File: src/rtl/quad_enc_decoder_pkg.sv
// Shared types and the quadrature transition decoder for quad_enc_decoder.
// Transitions are classified on a 2-bit Gray position index.
package quad_enc_decoder_pkg;

    typedef enum logic {INIT, RUN} qdec_state_e;

    typedef logic [1:0] quad_t;

    localparam int unsigned INIT_CYCLES = 3;

    typedef struct packed {
        logic signed [1:0] step;
        logic              illegal;
    } quad_step_t;

    // {a,b} -> {b, a^b} maps the CW sequence 00,10,11,01 onto 0,1,2,3.
    function automatic quad_step_t quad_step(input quad_t prev, input quad_t cur);
        quad_step_t r;
        logic [1:0] p_prev;
        logic [1:0] p_cur;
        logic [1:0] delta;
        p_prev    = {prev[0], prev[1] ^ prev[0]};
        p_cur     = {cur[0], cur[1] ^ cur[0]};
        delta     = p_cur - p_prev;
        r.step    = 2'sb00;
        r.illegal = 1'b0;
        unique case (delta)
            2'd1:    r.step = 2'sb01;
            2'd3:    r.step = 2'sb11;
            2'd2:    r.illegal = 1'b1;
            default: r.step = 2'sb00;
        endcase
        return r;
    endfunction

endpackage

File: src/rtl/quad_enc_decoder_glitch_filter.sv
// One encoder channel: two-flop synchroniser followed by a hold-time glitch filter.
// bypass_i loads the synchronised value straight into the filter output.
module quad_enc_decoder_glitch_filter #(
    parameter int unsigned FILT_LEN = 4
) (
    input  logic clk_i,
    input  logic rst_ni,
    input  logic d_i,
    input  logic bypass_i,
    output logic s_o,
    output logic f_o
);

    logic [1:0] sync_q;
    logic       s;
    logic       f_q, f_d;
    logic [7:0] c_q, c_d;

    assign s = sync_q[1];

    always_comb begin
        f_d = f_q;
        c_d = c_q;
        if (bypass_i) begin
            f_d = s;
            c_d = '0;
        end else if (s == f_q) begin
            c_d = '0;
        end else if (c_q == 8'(FILT_LEN - 1)) begin
            f_d = s;
            c_d = '0;
        end else begin
            c_d = c_q + 8'd1;
        end
    end

    always_ff @(posedge clk_i or negedge rst_ni) begin
        if (!rst_ni) begin
            sync_q <= '0;
            f_q    <= 1'b0;
            c_q    <= '0;
        end else begin
            sync_q <= {sync_q[0], d_i};
            f_q    <= f_d;
            c_q    <= c_d;
        end
    end

    assign s_o = s;
    assign f_o = f_q;

endmodule

File: src/rtl/quad_enc_decoder.sv
// Filtered x4 quadrature decoder with signed position, step/dir pulses and error counting.
// Define QDEC_INDEX_EN to add the index channel (z_i, idx_pos_o, idx_hit_o).
module quad_enc_decoder
    import quad_enc_decoder_pkg::*;
#(
    parameter int unsigned CNT_W    = 16,
    parameter int unsigned FILT_LEN = 4,
    parameter int unsigned ERR_W    = 8
) (
    input  logic             clk_i,
    input  logic             rst_ni,
    input  logic             a_i,
    input  logic             b_i,
`ifdef QDEC_INDEX_EN
    input  logic             z_i,
    output logic [CNT_W-1:0] idx_pos_o,
    output logic             idx_hit_o,
`endif
    input  logic             clr_i,
    output logic [CNT_W-1:0] pos_o,
    output logic             step_cw_o,
    output logic             step_ccw_o,
    output logic             dir_o,
    output logic             err_o,
    output logic [ERR_W-1:0] err_cnt_o
);

    qdec_state_e      state_q, state_d;
    logic [1:0]       init_cnt_q, init_cnt_d;
    quad_t            prev_q, prev_d;
    quad_t            cur, cur_sync;
    quad_step_t       step_res;
    logic             in_init;
    logic             sa, sb, fa, fb;
    logic [CNT_W-1:0] pos_q, pos_d;
    logic             dir_q, dir_d;
    logic             step_cw_q, step_cw_d;
    logic             step_ccw_q, step_ccw_d;
    logic             err_q, err_d;
    logic [ERR_W-1:0] err_cnt_q, err_cnt_d;

    assign in_init  = (state_q == INIT);
    assign cur      = {fa, fb};
    assign cur_sync = {sa, sb};

    quad_enc_decoder_glitch_filter #(.FILT_LEN(FILT_LEN)) u_filt_a (
        .clk_i   (clk_i),
        .rst_ni  (rst_ni),
        .d_i     (a_i),
        .bypass_i(in_init),
        .s_o     (sa),
        .f_o     (fa)
    );

    quad_enc_decoder_glitch_filter #(.FILT_LEN(FILT_LEN)) u_filt_b (
        .clk_i   (clk_i),
        .rst_ni  (rst_ni),
        .d_i     (b_i),
        .bypass_i(in_init),
        .s_o     (sb),
        .f_o     (fb)
    );

    always_comb begin
        state_d    = state_q;
        init_cnt_d = init_cnt_q;
        prev_d     = prev_q;
        pos_d      = pos_q;
        dir_d      = dir_q;
        err_cnt_d  = err_cnt_q;
        step_cw_d  = 1'b0;
        step_ccw_d = 1'b0;
        err_d      = 1'b0;
        step_res   = quad_step(prev_q, cur);
        unique case (state_q)
            INIT: begin
                // Prime from the value the filters load on this same edge.
                prev_d = cur_sync;
                if (init_cnt_q == 2'(INIT_CYCLES - 1)) begin
                    state_d = RUN;
                end else begin
                    init_cnt_d = init_cnt_q + 2'd1;
                end
            end
            RUN: begin
                prev_d = cur;
                if (step_res.illegal) begin
                    err_d = 1'b1;
                    if (err_cnt_q != '1) begin
                        err_cnt_d = err_cnt_q + ERR_W'(1);
                    end
                end else if (step_res.step == 2'sb01) begin
                    pos_d     = pos_q + CNT_W'(1);
                    step_cw_d = 1'b1;
                    dir_d     = 1'b0;
                end else if (step_res.step == 2'sb11) begin
                    pos_d      = pos_q - CNT_W'(1);
                    step_ccw_d = 1'b1;
                    dir_d      = 1'b1;
                end
            end
            default: state_d = INIT;
        endcase
        if (clr_i) begin
            pos_d     = '0;
            err_cnt_d = '0;
        end
    end

    always_ff @(posedge clk_i or negedge rst_ni) begin
        if (!rst_ni) begin
            state_q    <= INIT;
            init_cnt_q <= '0;
            prev_q     <= '0;
            pos_q      <= '0;
            dir_q      <= 1'b0;
            step_cw_q  <= 1'b0;
            step_ccw_q <= 1'b0;
            err_q      <= 1'b0;
            err_cnt_q  <= '0;
        end else begin
            state_q    <= state_d;
            init_cnt_q <= init_cnt_d;
            prev_q     <= prev_d;
            pos_q      <= pos_d;
            dir_q      <= dir_d;
            step_cw_q  <= step_cw_d;
            step_ccw_q <= step_ccw_d;
            err_q      <= err_d;
            err_cnt_q  <= err_cnt_d;
        end
    end

    assign pos_o      = pos_q;
    assign dir_o      = dir_q;
    assign step_cw_o  = step_cw_q;
    assign step_ccw_o = step_ccw_q;
    assign err_o      = err_q;
    assign err_cnt_o  = err_cnt_q;

`ifdef QDEC_INDEX_EN
    logic             sz, fz;
    logic             z_prev_q, z_prev_d;
    logic [CNT_W-1:0] idx_pos_q, idx_pos_d;
    logic             idx_hit_q, idx_hit_d;

    quad_enc_decoder_glitch_filter #(.FILT_LEN(FILT_LEN)) u_filt_z (
        .clk_i   (clk_i),
        .rst_ni  (rst_ni),
        .d_i     (z_i),
        .bypass_i(in_init),
        .s_o     (sz),
        .f_o     (fz)
    );

    always_comb begin
        z_prev_d  = in_init ? sz : fz;
        idx_pos_d = idx_pos_q;
        idx_hit_d = 1'b0;
        if (!in_init && fz && !z_prev_q) begin
            idx_pos_d = pos_q;
            idx_hit_d = 1'b1;
        end
    end

    always_ff @(posedge clk_i or negedge rst_ni) begin
        if (!rst_ni) begin
            z_prev_q  <= 1'b0;
            idx_pos_q <= '0;
            idx_hit_q <= 1'b0;
        end else begin
            z_prev_q  <= z_prev_d;
            idx_pos_q <= idx_pos_d;
            idx_hit_q <= idx_hit_d;
        end
    end

    assign idx_pos_o = idx_pos_q;
    assign idx_hit_o = idx_hit_q;
`endif

endmodule

File: config.mk
export PLATFORM = asap7
export DESIGN_NAME = quad_enc_decoder
export DESIGN_NICKNAME = d
export VERILOG_FILES = /design/src/rtl/quad_enc_decoder_pkg.sv /design/src/rtl/quad_enc_decoder_glitch_filter.sv /design/src/rtl/quad_enc_decoder.sv
export SDC_FILE = /design/constraint.sdc
export NUM_CORES = 1
export LEC_CHECK = 0
export BUFFER_PORTS_ARGS = -buffer_cell BUFx2_ASAP7_75t_R
export CORE_MARGIN = 1
export CORE_UTILIZATION = 40
export CORNER = TC
export CTS_BUF_LIST = BUFx16f_ASAP7_75t_R
export CTS_CLUSTER_DIAMETER = 15
export CTS_CLUSTER_SIZE = 12
export DETAILED_ROUTE_END_ITERATION = 10
export PLACE_DENSITY = 0.56
export SYNTH_ARGS = -nofsm -noshare
export SYNTH_HDL_FRONTEND = slang
export SYNTH_HIERARCHICAL = 1
export SYNTH_MINIMUM_KEEP_SIZE = 0
export SYNTH_SLANG_ARGS = --single-unit
export TNS_END_PERCENT = 20
File: constraint.sdc
# times in ps, capacitances in fF
create_clock -name clk_i -period 1140 [get_ports clk_i]
set_clock_uncertainty 5 [all_clocks]
set_input_delay 171 -clock clk_i [delete_from_list [all_inputs] [get_ports clk_i]]
set_output_delay 171 -clock clk_i [all_outputs]
set_load 5 [all_outputs]
==> run summary, run 1 <==
Sw Share: 44.1%
HPWL Detailed: 611 um
Sequential share of power: 22.1%
Comb power frac: 62.7%
Post-synthesis sequential area ratio: 43.2%
Drt first-iter violations: 104
Max Clk Rate: 1910 MHz
Post-Place Worst Slack: 613 ps
DIE AREA: 169 um^2
Share of the clock period used by the worst path: 45.9%
Post-CTS Resized: 0
Async S/R FF share, synth: 100%
P_int: 204 uW
Routed len/inst: 1.77 um
Core area: 118 um^2
Yosys Warn Count: 34
Detailed-route via count: 3,285
Residual DRC: 0
Post-Syn Area: 48.3 um^2
Simple logic cell fraction of the synthesized area: 28.3%
Synth cell types: 41
Worst hold path class: reg -> reg
Final Hold Fails: 0
Initial core utilization: 41.0%
Crit. End Element: register
Root buf cell: BUFx16f
Cts bufs inserted: 5
Die height: 13.0 um
Type of origin of the critical path: register
Compound-gate portion of the synthesized area: 11.8%
Largest family of logic cells by synthesized area: simple AND/OR/NAND/NOR gates
Max-Slew Margin vs Limit: 23.7%
Gr usage total: 6.48%
Post-DRT Antenna Nets: 0
Mean Syn Cell Area: 0.144 um^2
RSZ-0062 raised after global routing: false
Fin Hold WS: 42.1 ps
Post-layout nets: 417
Clock buffer depth: 2
Peak VDD IR: 2.92 mV
Tmin final: 524 ps
Synth Flop Type: DFFASRHQNx1
Global route overflow: 0
Commonest non-fill, non-tap cells in the layout: DFFASRHQNx1 (55), TIEHIx1 (55), INVx1 (43)
P_sw: 161 uW
CTS tree: done
Worst-path fanout max: 18
Max Cap Viol: 0
Post-synthesis xor/xnor area fraction: 9.39%
Crit path kind: reg -> reg
Register bit total from synthesis: 55
Gp weighted congestion: 0.551
Hold_buf cts: 0
Vias per inst: 6.68
Die Width: 13.0 um
Cell count after synthesis: 335
Vias in the first global route: 3,094
Adder-cell share of the synthesized area: 0.423%
First-pass GRT wire length: 1420 um
Final WS setup: 616 ps
Worst-Margin Slew: 244 ps
Total power: 364 uW
Final max-slew violation count: 0
Area Overhead vs Synth: 15.7%
WP data arrival: 542 ps
Setup tns final: 0 ps
Clk sinks: 55
# setup viols final: 0
Ratio of cells with drive above 1 in the final layout: 28.6%
Pwr dens: 6520 nW/um^2
Largest net degree at the start of global routing: 56
Lkg Pwr: 38.5 nW
Rows: 40
Port Buffer Count: 32
CP required: 1158 ps
Number of H-tree levels: 2
Clock power share: 15.1%
TritonRoute pass-1 iters: 4
Final wirelength: 871 um
Diodes inserted: 0
Clk slew on worst S/H paths: 14 ps
Status: completed
Postcts setup bufs: 0
Clk Latency, worst-skew pair: 42 ps
IO Pins: 33
-- stage by stage --
stage	std cells	cell area, um^2	util, %
5_1_grt	492	55.9	47.4
2_1_floorplan	387	50.5	-
3_3_place_gp	484	54.0	45.8
6_report	492	55.9	47.4
3_5_place_dp	484	54.0	45.8
4_1_cts	492	55.9	47.4
-- layout make-up --
cell class | count | area [um^2]
clock buffer | 5 | 1.60
clock inverter | 3 | 0.292
fill | 635 | 62.0
inverter | 44 | 1.94
multi-input combinational | 218 | 24.1
sequential | 55 | 20.8
tap | 80 | 2.33
tie | 55 | 2.41
timing repair buffer | 32 | 2.33
-- power groups by stage --
stage	clock [mW]	combinational, mW	sequential (mW)
6_report	0.0551	0.228	0.0806
5_1_grt	0.0575	0.240	0.0818
4_1_cts	0.0561	0.229	0.0805
3_5_place_dp	0	0.228	0.0813
3_3_place_gp	0	0.227	0.0813
2_1_floorplan	0	0.213	0.0731
-- worst paths after layout --
kind,from,endpoint,cells past startpoint,slack (ps)
worst max-delay path,u_filt_a/f_o,pos_o[14],11,616
worst min-delay path,u_filt_b/sync_q[0],u_filt_b/sync_q[1],1,42
worst max register to register,u_filt_a/f_o,pos_o[14],11,616
worst min register to register,u_filt_b/sync_q[0],u_filt_b/sync_q[1],1,42
max in group asynchronous,rst_ni,err_o,1,910
min in group asynchronous,rst_ni,pos_o[15],1,172
-- Yosys cell counts (2+ instances only) --
library cell,number,area share [%]
OAI21x1,9,2.2
AND5x1,3,0.72
OR5x1,7,1.7
OR2x2,7,1.3
OR4x1,9,1.9
INVx1,43,3.9
AOI21x1,4,0.97
XOR2x2,8,2.7
AND4x1,12,2.5
BUFx2,12,1.8
DFFASRHQNx1,55,43
OR3x1,22,4.0
NAND2x1,14,2.5
NAND3x1,3,1.0
XNOR2x2,17,5.6
AND2x4,3,0.91
NOR2x1,12,2.2
OA21x2,8,1.7
OA211x2,6,1.4
AND3x1,21,3.8
OAI22x1,2,0.60
AND2x2,21,3.8
AO21x1,10,1.8
XNOR2x1,3,1.1
AOI22x1,3,0.91
TIEHIx1,3,0.27
BUFx6f,2,0.60
NOR3x1,2,0.66
AO32x1,2,0.48
-- critical path: stages (launching register included) --
cell and delay (ps):
DFFASRHQNx1 63, INVx1 30, XNOR2x2 49, NAND2x1 49
INVx2 57, FAx1 45, INVx1 42, OR5x1 59
OA21x2 30, OA31x2 27, OR3x1 32, AOI21x1 12
-- registers in the layout, indices dropped and copies added (netlist names) --
signal / count
u_filt_b/f_o: 1
u_filt_a/sync_q: 2
dir_o: 1
err_o: 1
pos_o: 16
u_filt_b/sync_q: 2
err_cnt_o: 8
u_filt_a/f_o: 1
u_filt_a/c_q: 8
u_filt_b/c_q: 8
step_cw_o: 1
init_cnt_q: 2
state_q: 1
step_ccw_o: 1
prev_q: 2
-- layer usage --
layer  GRT usage, %  wire (um)  up-vias
M2             15.5        366     1888
M3             12.5        426      147
M7                0          0        -
M4             1.96         59       19
M5             1.90         19        2
M6                0          0        2
M1                -          -     1227
-- logic make-up (layout without fill, tap and decap cells) --
group / Yosys count / count (layout)
DFF: 55 / 55
adders and majority gates: 1 / 1
xor gates and xnor gates: 28 / 28
AOI/OAI and AO/OA: 49 / 49
other: 3 / 55
and+or+nand+nor: 140 / 140
buffers and inverters: 59 / 84
No activity file was read; power rests on OpenSTA's default activity.
==> run 2, diff against run 1 <==
--- a/config.mk
+++ b/config.mk
@@ -13,7 +13,7 @@
 export CTS_CLUSTER_DIAMETER = 15
 export CTS_CLUSTER_SIZE = 12
 export DETAILED_ROUTE_END_ITERATION = 10
-export PLACE_DENSITY = 0.56
+export PLACE_DENSITY = 0.58
 export SYNTH_ARGS = -nofsm -noshare
 export SYNTH_HDL_FRONTEND = slang
 export SYNTH_HIERARCHICAL = 1
==> constraint.sdc (replaced) <==
# times in ps, capacitances in fF
create_clock -name clk_i -period 450 [get_ports clk_i]
set_clock_uncertainty 5 [all_clocks]
set_input_delay 67.5 -clock clk_i [delete_from_list [all_inputs] [get_ports clk_i]]
set_output_delay 67.5 -clock clk_i [all_outputs]
set_load 5 [all_outputs]
==> run 2 against run 1 <==
Wire length is 2.3% lower. Largest power group unchanged. Combinational power grew to 2.6 times the previous value. Die area stayed put. Hold slack worse by 19 ps. Non-clock buffer count is 3 higher. Register-to-register slack worse by 580 ps.
==> run summary, run 2 (same netlist as run 1, synthesis figures left out) <==
Global route overflow: 0
Post-layout nets: 420
TritonRoute pass-1 iters: 3
WP data arrival: 435 ps
Diodes inserted: 0
CTS tree: done
Port Buffer Count: 32
Vias per inst: 6.52
Die Width: 13.0 um
Crit-path max cell delay: 62 ps
Reg2reg end: pos_o[14]
Setup tns final: 0 ps
Root buf cell: BUFx16f
Slowest CP cell: DFFASRHQNx1
Area Overhead vs Synth: 15.9%
Rows: 40
DIE AREA: 169 um^2
Crit path kind: reg -> reg
Final max-slew violation count: 0
Initial core utilization: 41.0%
CP Cell Sequence: INVx1 -> XNOR2x2 -> NAND2x1 -> INVx2 -> FAx1 -> INVx2 -> OR5x1 -> OA21x2 -> OA31x2 -> OR3x1 -> AOI21x1
R2R setup slack: 32 ps
Routed len/inst: 1.73 um
Core Util, Final: 47.5%
Max reg flops: 16
Gp weighted congestion: 0.548
Ratio of cells with drive above 1 in the final layout: 29.1%
Final WS setup: 32.0 ps
Postcts setup bufs: 0
Worst-path fanout max: 8
Pwr dens: 16,400 nW/um^2
Post-DRT Antenna Nets: 0
Largest net degree at the start of global routing: 56
Max Cap Viol: 0
Worst hold path class: in -> reg
Clk sinks: 55
Peak VDD IR: 6.81 mV
Final wirelength: 851 um
Tmin final: 418 ps
Vias in the first global route: 3,020
Total power: 919 uW
Max Clk Rate: 2390 MHz
RR Startpoint: u_filt_a/f_o
Lkg Pwr: 38.7 nW
Fin Hold WS: 23.0 ps
Hold path cells: 1
Post-CTS Resized: 0
Clk Latency, worst-skew pair: 42 ps
Residual DRC: 0
Die height: 13.0 um
FILL cells: 623
Number of H-tree levels: 2
CP most frequent cell: INVx2
Share of the clock period used by the worst path: 92.9%
# setup viols final: 0
Hold_buf cts: 0
CP required: 467 ps
Clk slew on worst S/H paths: 12 ps
First-pass GRT wire length: 1390 um
Commonest non-fill, non-tap cells in the layout: DFFASRHQNx1 (55), TIEHIx1 (55), INVx1 (42)
Register area: 20.8 um^2
Worst Hold Launch: b_i
Cts bufs inserted: 5
Status: completed
Worst-Margin Slew: 250 ps
Gr usage total: 6.31%
Multi-input gate area: 24.1 um^2
WHS Endpoint: u_filt_b/sync_q[0]
Final Hold Fails: 0
Detailed-route via count: 3,212
Crit. End Element: register
RSZ-0062 raised after global routing: false
HPWL Detailed: 614 um
Drt first-iter violations: 100
Worst r2r path cells: 11
Core area: 118 um^2
Clock buffer depth: 2
Max-Slew Margin vs Limit: 22.0%
Post-Place Worst Slack: 29.8 ps
Type of origin of the critical path: register
IO Pins: 33
==> run 2: changes by cell type in the layout (fill, tap and decap cells not counted) <==
cell   change
INVx1      -1
BUFx3      +3
INVx8      -1
==> run 2: area by class of cell <==
class | instances | area share [%]
Clock buffer | 5 | 2.87
Clock inverter | 1 | 0.156
Inverter | 44 | 3.49
Multi-Input combinational cell | 218 | 43.1
Sequential cell | 55 | 37.3
Tap cell | 80 | 4.17
Tie cell | 55 | 4.30
Timing Repair Buffer | 35 | 4.64
==> run 2: stage by stage <==
stage	cell area (um^2)	cells
6_report	55.9	493
5_1_grt	55.9	493
4_1_cts	55.9	493
3_5_place_dp	54.2	487
3_3_place_gp	54.2	487
2_1_floorplan	50.6	387
==> run 2: how the worst max path moves through the flow <==
stage	depth (start not counted)	startpoint	to
global placement	11	u_filt_a/f_o	pos_o[14]
floorplan	12	u_filt_a/f_o	pos_o[14]
CTS	11	u_filt_a/f_o	pos_o[14]
finish	11	u_filt_a/f_o	pos_o[14]
detailed placement	11	u_filt_a/f_o	pos_o[14]
global route	11	u_filt_a/f_o	pos_o[14]
==> run 2: layer usage <==
| layer | track usage [%] | routed length [um] | vias to the layer above |
|---|---|---|---|
| M6 | 0 | 0 | 0 |
| M3 | 13.1 | 424 | 136 |
| M2 | 14.3 | 338 | 1826 |
| M1 | - | - | 1231 |
| M7 | 0 | 0 | - |
| M4 | 2.03 | 71 | 19 |
| M5 | 1.26 | 16 | 0 |
==> run 2: where the power goes <==
group | total, mW | switching, mW | internal (mW)
Clock | 0.130 | 0.0517 | 0.0781
Sequential | 0.204 | 0.0468 | 0.157
Combinational | 0.586 | 0.301 | 0.285
Total | 0.919 | 0.400 | 0.520
==> run 2: worst max-delay path: cells and delay by family, from the launching register on <==
family | cells | cell delay, ps
xor+xnor | 1 | 50
compound gates | 3 | 69
flops | 1 | 62
simple gates | 3 | 109
fa+ha+maj | 1 | 30
buf+inv | 3 | 72
==> run 3, diff against run 2 <==
--- a/config.mk
+++ b/config.mk
@@ -6,6 +6,8 @@
 export NUM_CORES = 1
 export LEC_CHECK = 0
 export BUFFER_PORTS_ARGS = -buffer_cell BUFx2_ASAP7_75t_R
+export CELL_PAD_IN_SITES_DETAIL_PLACEMENT = 1
+export CELL_PAD_IN_SITES_GLOBAL_PLACEMENT = 1
 export CORE_MARGIN = 1
 export CORE_UTILIZATION = 40
 export CORNER = TC
@@ -13,7 +15,7 @@
 export CTS_CLUSTER_DIAMETER = 15
 export CTS_CLUSTER_SIZE = 12
 export DETAILED_ROUTE_END_ITERATION = 10
-export PLACE_DENSITY = 0.58
+export PLACE_DENSITY = 0.69
 export SYNTH_ARGS = -nofsm -noshare
 export SYNTH_HDL_FRONTEND = slang
 export SYNTH_HIERARCHICAL = 1
==> run 3 against run 2 <==
Wire length up 9.5%. Worst setup slack worse by 4.1 ps. Clock power up 7%. Critical path depth unchanged. Highest routed layer unchanged. Flip-flop and latch count unchanged.
==> run summary, run 3 (same netlist as run 1, synthesis figures left out) <==
Final max-slew violation count: 0
Slowest CP cell: DFFASRHQNx1
# setup viols final: 0
Root buf cell: BUFx16f
IO Pins: 33
DP Area: 54.3 um^2
Final wirelength: 932 um
Max Cap Viol: 0
Type of origin of the critical path: register
Die height: 13.0 um
DIE AREA: 169 um^2
Crit path kind: reg -> reg
Finished Layout Cells: 496
Number of H-tree levels: 2
Vias in the first global route: 3,222
Pwr dens: 16,600 nW/um^2
Worst hold path class: in -> reg
Post-Layout Inst Area: 56.4 um^2
TritonRoute pass-1 iters: 2
Setup tns final: 0 ps
Max reg flops: 16
Ratio of cells with drive above 1 in the final layout: 29.6%
Gp weighted congestion: 0.549
HPWL Detailed: 674 um
Initial core utilization: 41.0%
CP required: 467 ps
CP most frequent cell: INVx2
CTS tree: done
Max-Slew Margin vs Limit: 42.5%
Residual DRC: 0
Clock buffer depth: 2
Clk Latency, worst-skew pair: 42 ps
First-pass GRT wire length: 1530 um
Lkg Pwr: 39.0 nW
Fin Hold WS: 21.6 ps
Post-layout nets: 421
Largest net degree at the start of global routing: 38
Status: completed
Peak VDD IR: 6.86 mV
Placed insts: 488
Post-Place Worst Slack: 25.8 ps
Crit-path max cell delay: 62 ps
Hold_buf cts: 0
Share of the clock period used by the worst path: 93.8%
Final WS setup: 27.9 ps
Cts bufs inserted: 5
Core Util, Final: 47.9%
Total power: 934 uW
Area Overhead vs Synth: 16.9%
Routed len/inst: 1.88 um
Rows: 40
Port Buffer Count: 32
Gr usage total: 7.01%
RSZ-0062 raised after global routing: false
Die Width: 13.0 um
Postcts setup bufs: 0
Clk sinks: 55
Drt first-iter violations: 94
Final Hold Fails: 0
Diodes inserted: 0
Max Clk Rate: 2370 MHz
Vias per inst: 6.53
Tmin final: 422 ps
Post-CTS Resized: 0
Commonest non-fill, non-tap cells in the layout: DFFASRHQNx1 (55), TIEHIx1 (55), INVx1 (42)
Core area: 118 um^2
Detailed-route via count: 3,239
Post-DRT Antenna Nets: 0
Global route overflow: 0
WP data arrival: 439 ps
Worst-path fanout max: 8
Crit. End Element: register
CP Cell Sequence: INVx1 -> XNOR2x2 -> NAND2x1 -> INVx2 -> FAx1 -> INVx2 -> OR5x1 -> OA21x2 -> OA31x2 -> OR3x1 -> AOI21x1
Clk slew on worst S/H paths: 14 ps
Worst-Margin Slew: 184 ps
[run 3: cell types whose count changed in the layout (fill, tap and decap cells not counted), sizes merged]
cell     change
BUF          +1
CKINVDC      +1
INV          +1
[run 3: worst max-delay path: cells and delay by family (launching register included)]
family          cells  cell delay, ps
compound gates      3              69
flops               1              62
xor+xnor            1              50
fa+ha+maj           1              31
simple gates        3             110
buf+inv             3              73
[run 3: layout make-up]
cell class / count / area [um^2]
Fill cell: 771 / 61.4
Multi-Input combinational cell: 218 / 24.1
Sequential cell: 55 / 20.8
Timing Repair Buffer: 36 / 2.68
Tie cell: 55 / 2.41
Tap cell: 80 / 2.33
Inverter: 44 / 1.95
Clock buffer: 5 / 1.60
Clock inverter: 3 / 0.496
[run 3: per-layer routing]
metal  vias up  track usage [%]  part of all wire, %  wire [um]
M1        1235                -                    -          -
M2        1881             15.5                   40        370
M3         103             15.0                   52        484
M4          20             2.08                  6.1         57
M5           0             1.53                  2.0         19
M6           0                0                    0          0
M7           -                0                    0          0
[run 3: power breakdown]
part	internal (mW)	switching [mW]
clock network	0.0808	0.0584
registers	0.157	0.0473
logic	0.285	0.306
total	0.522	0.412
[run 3: final timing paths]
kind                                          from            endpoint  slack (ps)  cells after the start
min in group asynchronous                   rst_ni           pos_o[13]          44                      1
worst min-delay path                           b_i  u_filt_b/sync_q[0]          22                      1
worst max register to register        u_filt_a/f_o           pos_o[14]          28                     11
worst max-delay path                  u_filt_a/f_o           pos_o[14]          28                     11
max in group asynchronous                   rst_ni          step_ccw_o         295                      2
worst min register to register  u_filt_b/sync_q[0]  u_filt_b/sync_q[1]          42                      1
